[src/rtl/types_pkg.sv]
// Shared type definitions for the per-channel acquisition datapath.
package types_pkg;

    typedef enum logic [2:0] {
        STATE_STOPPED   = 3'd0,
        STATE_INIT      = 3'd1,
        STATE_ARMED     = 3'd2,
        STATE_TRIGGERED = 3'd3,
        STATE_READOUT   = 3'd4
    } state_t;

endpackage

[src/rtl/ch_acq_ctrl.sv]
// Per-channel acquisition sequencer: STOPPED -> INIT -> ARMED -> TRIGGERED -> READOUT.
// Define CH_AUTO_REARM_EN to re-enter INIT after each readout instead of stopping.
module ch_acq_ctrl
    import types_pkg::*;
#(
    parameter int unsigned DEPTH_W = 6
) (
    input  logic               FCLK,
    input  logic               RSTB,
    input  logic               INST_START,
    input  logic               INST_STOP,
    input  logic               TRIGGER,
    input  logic [7:0]         INIT_CYCLES,
    input  logic [7:0]         POST_TRIG,
    input  logic               READOUT_DONE,
    output state_t             current_state,
    output logic [DEPTH_W-1:0] WR_PTR,
    output logic [DEPTH_W-1:0] TRIG_ADDR,
    output logic [DEPTH_W-1:0] STOP_ADDR,
    output logic               DATA_VALID,
    output logic [15:0]        TRIG_COUNT
);

    localparam int unsigned CNT_W  = 8;
    localparam int unsigned TCNT_W = 16;
    localparam logic [TCNT_W-1:0] TCNT_MAX = '1;

    logic               trig_meta;
    logic               trig_sync;
    logic [CNT_W-1:0]   init_cnt_q;
    logic [CNT_W-1:0]   post_cnt_q;

    state_t             state_d;
    logic [CNT_W-1:0]   init_cnt_d;
    logic [CNT_W-1:0]   post_cnt_d;
    logic [DEPTH_W-1:0] wr_ptr_d;
    logic [DEPTH_W-1:0] trig_addr_d;
    logic [DEPTH_W-1:0] stop_addr_d;
    logic               data_valid_d;
    logic [TCNT_W-1:0]  trig_count_d;

    // State, counters, captured addresses and the trigger synchronizer
    always_ff @(posedge FCLK or negedge RSTB) begin
        if (!RSTB) begin
            current_state <= STATE_STOPPED;
            trig_meta     <= 1'b0;
            trig_sync     <= 1'b0;
            init_cnt_q    <= '0;
            post_cnt_q    <= '0;
            WR_PTR        <= '0;
            TRIG_ADDR     <= '0;
            STOP_ADDR     <= '0;
            DATA_VALID    <= 1'b0;
            TRIG_COUNT    <= '0;
        end else begin
            current_state <= state_d;
            trig_meta     <= TRIGGER;
            trig_sync     <= trig_meta;
            init_cnt_q    <= init_cnt_d;
            post_cnt_q    <= post_cnt_d;
            WR_PTR        <= wr_ptr_d;
            TRIG_ADDR     <= trig_addr_d;
            STOP_ADDR     <= stop_addr_d;
            DATA_VALID    <= data_valid_d;
            TRIG_COUNT    <= trig_count_d;
        end
    end

    // Next-state and datapath updates; an abort freezes everything except the state
    always_comb begin
        state_d      = current_state;
        init_cnt_d   = init_cnt_q;
        post_cnt_d   = post_cnt_q;
        wr_ptr_d     = WR_PTR;
        trig_addr_d  = TRIG_ADDR;
        stop_addr_d  = STOP_ADDR;
        trig_count_d = TRIG_COUNT;

        if (INST_STOP) begin
            state_d = STATE_STOPPED;
        end else begin
            unique case (current_state)
                STATE_STOPPED: begin
                    if (INST_START) begin
                        state_d      = STATE_INIT;
                        init_cnt_d   = INIT_CYCLES;
                        wr_ptr_d     = '0;
                        trig_count_d = '0;
                    end
                end
                STATE_INIT: begin
                    if (init_cnt_q == '0) begin
                        state_d = STATE_ARMED;
                    end else begin
                        init_cnt_d = init_cnt_q - CNT_W'(1);
                    end
                end
                STATE_ARMED: begin
                    wr_ptr_d = WR_PTR + DEPTH_W'(1);
                    if (trig_sync) begin
                        state_d     = STATE_TRIGGERED;
                        trig_addr_d = WR_PTR;
                        post_cnt_d  = POST_TRIG;
                        if (TRIG_COUNT != TCNT_MAX) begin
                            trig_count_d = TRIG_COUNT + TCNT_W'(1);
                        end
                    end
                end
                STATE_TRIGGERED: begin
                    // Pointer stops advancing on the edge that enters READOUT
                    if (post_cnt_q == '0) begin
                        state_d     = STATE_READOUT;
                        stop_addr_d = WR_PTR;
                    end else begin
                        post_cnt_d = post_cnt_q - CNT_W'(1);
                        wr_ptr_d   = WR_PTR + DEPTH_W'(1);
                    end
                end
                STATE_READOUT: begin
                    if (READOUT_DONE) begin
`ifdef CH_AUTO_REARM_EN
                        state_d    = STATE_INIT;
                        init_cnt_d = INIT_CYCLES;
                        wr_ptr_d   = '0;
`else
                        state_d    = STATE_STOPPED;
`endif
                    end
                end
                default: begin
                    state_d = STATE_STOPPED;
                end
            endcase
        end

        data_valid_d = (state_d == STATE_READOUT);
    end

endmodule

[config.mk]
export PLATFORM = ihp-sg13g2
export DESIGN_NAME = ch_acq_ctrl
export DESIGN_NICKNAME = d
export VERILOG_FILES = /design/src/rtl/types_pkg.sv /design/src/rtl/ch_acq_ctrl.sv
export SDC_FILE = /design/constraint.sdc
export NUM_CORES = 1
export LEC_CHECK = 0
export BUFFER_PORTS_ARGS = -buffer_cell sg13g2_buf_1
export CORE_MARGIN = 24
export CORE_UTILIZATION = 40
export CTS_BUF_LIST = sg13g2_buf_8
export DETAILED_ROUTE_END_ITERATION = 10
export SLEW_MARGIN = 10
export SYNTH_ARGS = -nofsm -noshare
export SYNTH_HDL_FRONTEND = slang
export SYNTH_SLANG_ARGS = --single-unit
[constraint.sdc]
create_clock -name FCLK -period 1.3 [get_ports FCLK]
set_input_delay 0.26 -clock FCLK [delete_from_list [all_inputs] [get_ports FCLK]]
set_output_delay 0.26 -clock FCLK [all_outputs]
set_load 0.02 [all_outputs]
==> impl_metrics.yaml, run 1 <==
status:
  status: "finished clean"
detailed_routing:
  drc: 0
  drt_iter0_markers: 130
  drtAntennaViolNets: 0
  wl_per_cell_um: 24.2
  num_vias: 2657
  vias_per_cell: 5.98
  firstDrtPassIters: 4
  detail_route.wirelength_mm: 10.7
worst_setup_path:
  end_kind: "flop"
  cp_max_fo: 7
  start_kind: "flop"
  arrival_ns: 1.26
  critPathKind: "reg -> reg"
  crit_required_ns: 1.34
clock_network:
  root_buffer: "buf_8"
  cts_tree: "done"
  cts.htree.levels: 3
  clockBufferDepth: 2
  cts_buffers: 9
  clk-insertion-delay-late_ns: 0.18
  clock_sinks: 55
  path_clk_slew_ns: 0.03
die:
  die_w_um: 163
  initial_core_util_pct: 42.2
  core_mm2: 0.0126
  die_h_um: 163
  taps: 0
  rows: 29
  io_pins: 60
  dieArea_mm2: 0.0267
yosys:
  synth_area_leader_cell: "dfrbpq_1"
  syn-num-nets: 351
  yosys_warnings: 1
  yosysTopAreaCellShare_pct: 50.5
  ys_seq_area_share_pct: 50.5
  synth_common_cells: "dfrbpq_1, o21ai_1, a21oi_1, nor2_1, nand2_1"
  synthFlopType: "dfrbpq_1"
  synth.cell_area_mm2: 0.00533
  yosys-top-cells-area: "dfrbpq_1, o21ai_1, mux2_1"
  synth.avg_cell_area_um2: 16.2
  synth.distinct_cells: 29
  ys_ff_latch: 55
  synthCells: 329
  yosys.cell_count.top_type: "dfrbpq_1"
power_and_ir_drop:
  power.internal_mw: 2.99
  p_sw_uw: 592
  power_density_mw_per_mm2: 564
  cellLeakagePower_nw: 418
  power.share.clock_pct: 26.5
  p_seq_share_pct: 67.2
  p_comb_share_pct: 6.4
  max-vdd-ir-drop_v: 0.00618
  switching_share_pct: 16.6
grt:
  track_usage_pct: 5.64
  grt_pass1_wl_mm: 17.2
  grt_max_degree: 9
  grt_pass1_vias: 2723
  grt_use_metal2_pct: 13.6
  antenna_found_initial: 0
  grtUsagemetal3_pct: 9.39
  grtUsagemetal4_pct: 0
  globalRouteOverflowTotal: 0
  busiest_layer: "Metal2"
finish:
  fillerInstances: 769
  final_layout_size_suffix_gt1_share_pct: 6.53
  syn_to_final_growth_pct: 18.9
  fin_nets: 461
  antennaDiodeCount: 0
job:
  max_cap_viol_count: 0
place:
  dp_hpwl_mm: 8.37
  port_buffers: 59
  globalplace.congestion: 0.526
timing:
  drv_fanout: 0
  whs_ns: 0.165
  worst_pin_slew_ns: 0.257
  hold_viol_final: 0
  min_period_over_period_pct: 93.2
  skew_ns: 0.00316
  max_slew_margin_pct: 89.7
  rsz0062_at_grt: "no"
  min_period_ns: 1.21
  timing.fmax_mhz: 825
  setup_viol: 0
  setup-tns-final_ns: 0
  maxSlewViolCount: 0
worst_hold_path:
  hold_path.class: "in -> reg"
what timing repair did:
item | in CTS | in global routing
gates resized for setup | 0 | 6
setup buffers | 0 | 4
setup endpoints to repair | 0 | 14
hold buffers | 0 | 0
through the flow:
stage	std cells	instance area, µm²	utilization [%]	total power [mW]	setup WS [ns]
6_report	444	6340	50.2	3.58	0.0879
5_1_grt	444	6340	50.2	3.70	0.00384
4_1_cts	440	6290	49.8	3.60	0.0451
3_5_place_dp	424	6040	47.8	2.65	0.0561
3_3_place_gp	424	6040	47.8	2.64	0.0696
2_1_floorplan	329	5330	-	2.55	0.000926
cell usage in the layout, fill, tap and decap left out:
cell type / count
buf_8: 11
a21o_1: 6
a22oi_1: 6
nor3_1: 10
a21oi_1: 29
or4_1: 3
nor2_1: 25
buf_1: 105
and4_1: 3
nand2_1: 19
nor2_2: 2
or2_1: 2
nand3b_1: 7
nor4_2: 3
nor2b_1: 5
and2_1: 9
mux2_1: 15
dfrbpq_2: 1
nand2b_1: 11
and3_1: 2
inv_1: 23
or3_1: 3
nand3_1: 17
buf_2: 9
or2_2: 2
o21ai_1: 54
nand4_1: 7
dfrbpq_1: 54
a21o_2: 1
logic make-up after synthesis:
logic type	count (synthesis)	synth area share, %
AND/OR/NAND/NOR	130	22.9
AO/OA/AOI/OAI	96	17.0
flip-flops	55	50.5
buffers and inverters	33	4.49
multiplexers	15	5.10
power by group through the flow:
stage                     registers [mW]  logic (mW)  clock network (mW)
after global placement              2.42       0.219                   0
final                               2.40       0.228               0.947
after global routing                2.41       0.257                1.03
after CTS                           2.40       0.225               0.972
after detailed placement            2.42       0.224                   0
after floorplan                     2.42       0.135                   0
registers in the layout (all words and copies together) (netlist names):
register / flops
init_cnt_q: 8
post_cnt_q: 8
trig_sync: 1
WR_PTR: 6
DATA_VALID: 1
TRIG_ADDR: 6
trig_meta: 1
current_state: 2
TRIG_COUNT: 16
STOP_ADDR: 6
path summary, 6_finish.rpt:
kind                               startpoint             to  slack [ns]  depth (start not counted)
worst min-delay path                  TRIGGER      trig_meta        0.16                          1
worst min register to register      trig_meta      trig_sync        0.19                          0
min in group asynchronous                RSTB  TRIG_COUNT[0]        0.36                          1
worst max register to register  TRIG_COUNT[2]  TRIG_COUNT[1]        0.09                          6
max in group asynchronous                RSTB  post_cnt_q[5]        0.58                          3
worst max-delay path            TRIG_COUNT[2]  TRIG_COUNT[1]        0.09                          6
layout make-up:
type / count / area (µm²) / area share, %
Timing Repair Buffer: 116 / 891 / 14.1
Inverter: 16 / 87.1 / 1.37
Clock inverter: 7 / 38.1 / 0.601
Clock buffer: 9 / 212 / 3.35
Sequential cell: 55 / 2700 / 42.5
Multi-Input combinational cell: 241 / 2410 / 38.1
critical path: stages, from the launching register on:
cell and delay (ns):
dfrbpq_1 0.18, nand4_1 0.14, or4_1 0.30, o21ai_1 0.16
buf_2 0.17, o21ai_1 0.08, o21ai_1 0.05
routing by layer:
metal   routed length, µm  vias up
Metal3               5130       42
Metal1                  -     1435
Metal4                149        0
Metal2               5450     1180
Metal5                  0        -
No activity file was read; power rests on OpenSTA's default activity.
==> run 2, diff against run 1 <==
Settings changed: ABC_AREA from default to 1, CORE_UTILIZATION 40 to 29.
==> impl_metrics.yaml, run 2 <==
finish:
  final_layout_size_suffix_gt1_share_pct: 20.6
  final_cell_mix: "buf_1, dfrbpq_1, inv_1"
  fin_nets: 537
  syn_to_final_growth_pct: 32.7
  reg_top3: "TRIG_COUNT: 16 flops, init_cnt_q: 8 flops, post_cnt_q: 8 flops"
  seqCellArea_mm2: 0.00271
  regMostFlops: "TRIG_COUNT"
  mostFrequentLayoutCell: "buf_1"
  antennaDiodeCount: 0
  final_cells: 520
  multiInputGateArea_mm2: 0.00238
  fillerInstances: 1133
  largest_reg_flops: 16
clock_network:
  hold_buffers: 0
  cts_buffers: 9
  clock_sinks: 55
  cts.htree.levels: 3
  clockBufferDepth: 2
  clk-insertion-delay-late_ns: 0.18
  root_buffer: "buf_8"
  path_clk_slew_ns: 0.04
  cts_tree: "done"
timing:
  maxSlewViolCount: 0
  setup_viol: 24
  rsz0062_at_grt: "yes"
  max_slew_margin_pct: 89.3
  min_period_over_period_pct: 108
  drv_fanout: 0
  fin_ws_ns: -0.103
  timing.fmax_mhz: 713
  hold_viol_final: 0
  worst_pin_slew_ns: 0.268
  min_period_ns: 1.40
  skew_ns: 0.00317
detailed_routing:
  drtAntennaViolNets: 0
  firstDrtPassIters: 4
  route.metal3.wl_mm: 5.21
  drt_iter0_markers: 136
  wl_per_cell_um: 23.0
  num_vias: 2797
  drc: 0
  vias_per_cell: 5.38
  detail_route.wirelength_mm: 12.0
  wl_metal4_um: 63
  wl_metal2_mm: 6.70
yosys:
  synth_common_cells: "nor2_1, dfrbpq_1, nand2_1, inv_1, a21oi_1"
  synth.avg_cell_area_um2: 14.4
  synthFlopType: "dfrbpq_1"
  synth.distinct_cells: 26
  yosys_warnings: 1
  ys_seq_area_share_pct: 51.6
  yosys.cell_count.top_type: "nor2_1"
  synthCells: 364
  syn-num-nets: 386
  ys_ff_latch: 55
  synth_area_leader_cell: "dfrbpq_1"
  yosys-top-cells-area: "dfrbpq_1, nor2_1, nand2_1"
  synth.cell_area_mm2: 0.00522
  yosysTopAreaCellShare_pct: 51.6
worst_hold_path:
  hold_path.class: "in -> reg"
  holdPathStages: 1
  hold-path-endpoint: "trig_meta"
  min_from: "TRIGGER"
die:
  taps: 0
  die_w_um: 182
  io_pins: 60
  dieArea_mm2: 0.0332
  initial_core_util_pct: 30.3
  die_h_um: 182
  rows: 34
  core_mm2: 0.0172
place:
  post-place-ws_ns: -0.177
  dp_hpwl_mm: 9.37
  dp.cells: 493
  globalplace.congestion: 0.495
  port_buffers: 59
worst_setup_path:
  path_delay_family: "simple AND/OR/NAND/NOR gates"
  timing.reg2reg.setup_slack_ns: -0.10
  critPathKind: "reg -> reg"
  arrival_ns: 1.46
  crit_top_cell: "nor3_2"
  r2r-end: "TRIG_COUNT[13]"
  r2r-start: "TRIG_COUNT[2]"
  r2r_cells: 11
  cp_max_fo: 3
  critPathSlowestCell: "dfrbpq_2"
  start_kind: "flop"
  end_kind: "flop"
  slowest_delay_ns: 0.19
  cp_cell_sequence: "inv_1 -> nor3_2 -> nand4_1 -> nor3_2 -> nand4_1 -> nor3_2 -> nand3_1 -> nand2_2 -> buf_2 -> nand2_1 -> nand2_1"
  cp.buffers_inverters: 2
  crit_required_ns: 1.36
power_and_ir_drop:
  power_density_mw_per_mm2: 546
  max-vdd-ir-drop_v: 0.00726
  power_mw: 3.78
  cellLeakagePower_nw: 667
grt:
  antenna_found_initial: 0
  grt_pass1_vias: 2958
  globalRouteOverflowTotal: 0
  track_usage_pct: 4.95
  grt_pass1_wl_mm: 18.9
  grt_max_degree: 9
status:
  status: "finished with violations"
  violations: "negative setup slack"
job:
  max_cap_viol_count: 0
## run 2: logic make-up after synthesis
family	Yosys count	share of synthesized area, %
AOI/OAI and AO/OA	68	12.3
xor gates and xnor gates	3	0.834
buffers and inverters	59	7.23
DFF	55	51.6
muxes	2	0.695
and+or+nand+nor	177	27.4
## run 2: cell type report
type	instances	area share (%)
flip-flops and latches	55	39.0
multi-input cells	250	34.4
repair buffers	152	19.1
inverters	47	3.88
clock buffers	9	3.06
clock inverters	7	0.550
## run 2: through the flow
stage	area, µm²	util, %	setup TNS [ns]	hold slack, ns
CTS	6700	38.9	-1.86	0.144
global placement	6290	36.5	-3.31	0.185
global route	6930	40.3	-6.39	0.138
finish	6930	40.3	-1.55	0.158
floorplan	5250	-	-4.90	0.184
detailed placement	6290	36.5	-4.85	0.184
## run 2: worst max-delay path by stage
stage	from	to	slack, ns	cells after the start
global placement	TRIG_COUNT[2]	TRIG_COUNT[2]	-0.13	10
floorplan	TRIG_COUNT[1]	TRIG_COUNT[4]	-0.24	12
global route	TRIG_COUNT[1]	TRIG_COUNT[13]	-0.27	11
CTS	TRIG_COUNT[1]	TRIG_COUNT[13]	-0.15	11
detailed placement	TRIG_COUNT[1]	TRIG_COUNT[2]	-0.18	10
finish	TRIG_COUNT[2]	TRIG_COUNT[13]	-0.10	11
## run 2: timing repair
action / in CTS / in global routing
gates resized for setup: 22 / 52
setup buffers: 8 / 6
setup endpoints to repair: 42 / 52
pin swaps: 6 / 8
## run 2: routing by layer
metal / vias to the layer above / global-route usage [%] / share of wire [%]
Metal1: 1539 / - / -
Metal2: 1239 / 12.4 / 56
Metal3: 19 / 7.94 / 44
Metal4: 0 / 0 / 0.53
Metal5: - / 0 / 0
## run 2: worst register-to-register path: stages, from the launching register on
cell	delay, ns
dfrbpq_2	0.19
inv_1	0.04
nor3_2	0.11
nand4_1	0.16
nor3_2	0.11
nand4_1	0.15
nor3_2	0.11
nand3_1	0.15
nand2_2	0.08
buf_2	0.10
nand2_1	0.06
nand2_1	0.04
## run 2: where the power goes
| part | internal (mW) | switching (mW) |
|---|---|---|
| clock | 0.527 | 0.453 |
| sequential | 2.39 | 0.0453 |
| combinational | 0.161 | 0.211 |
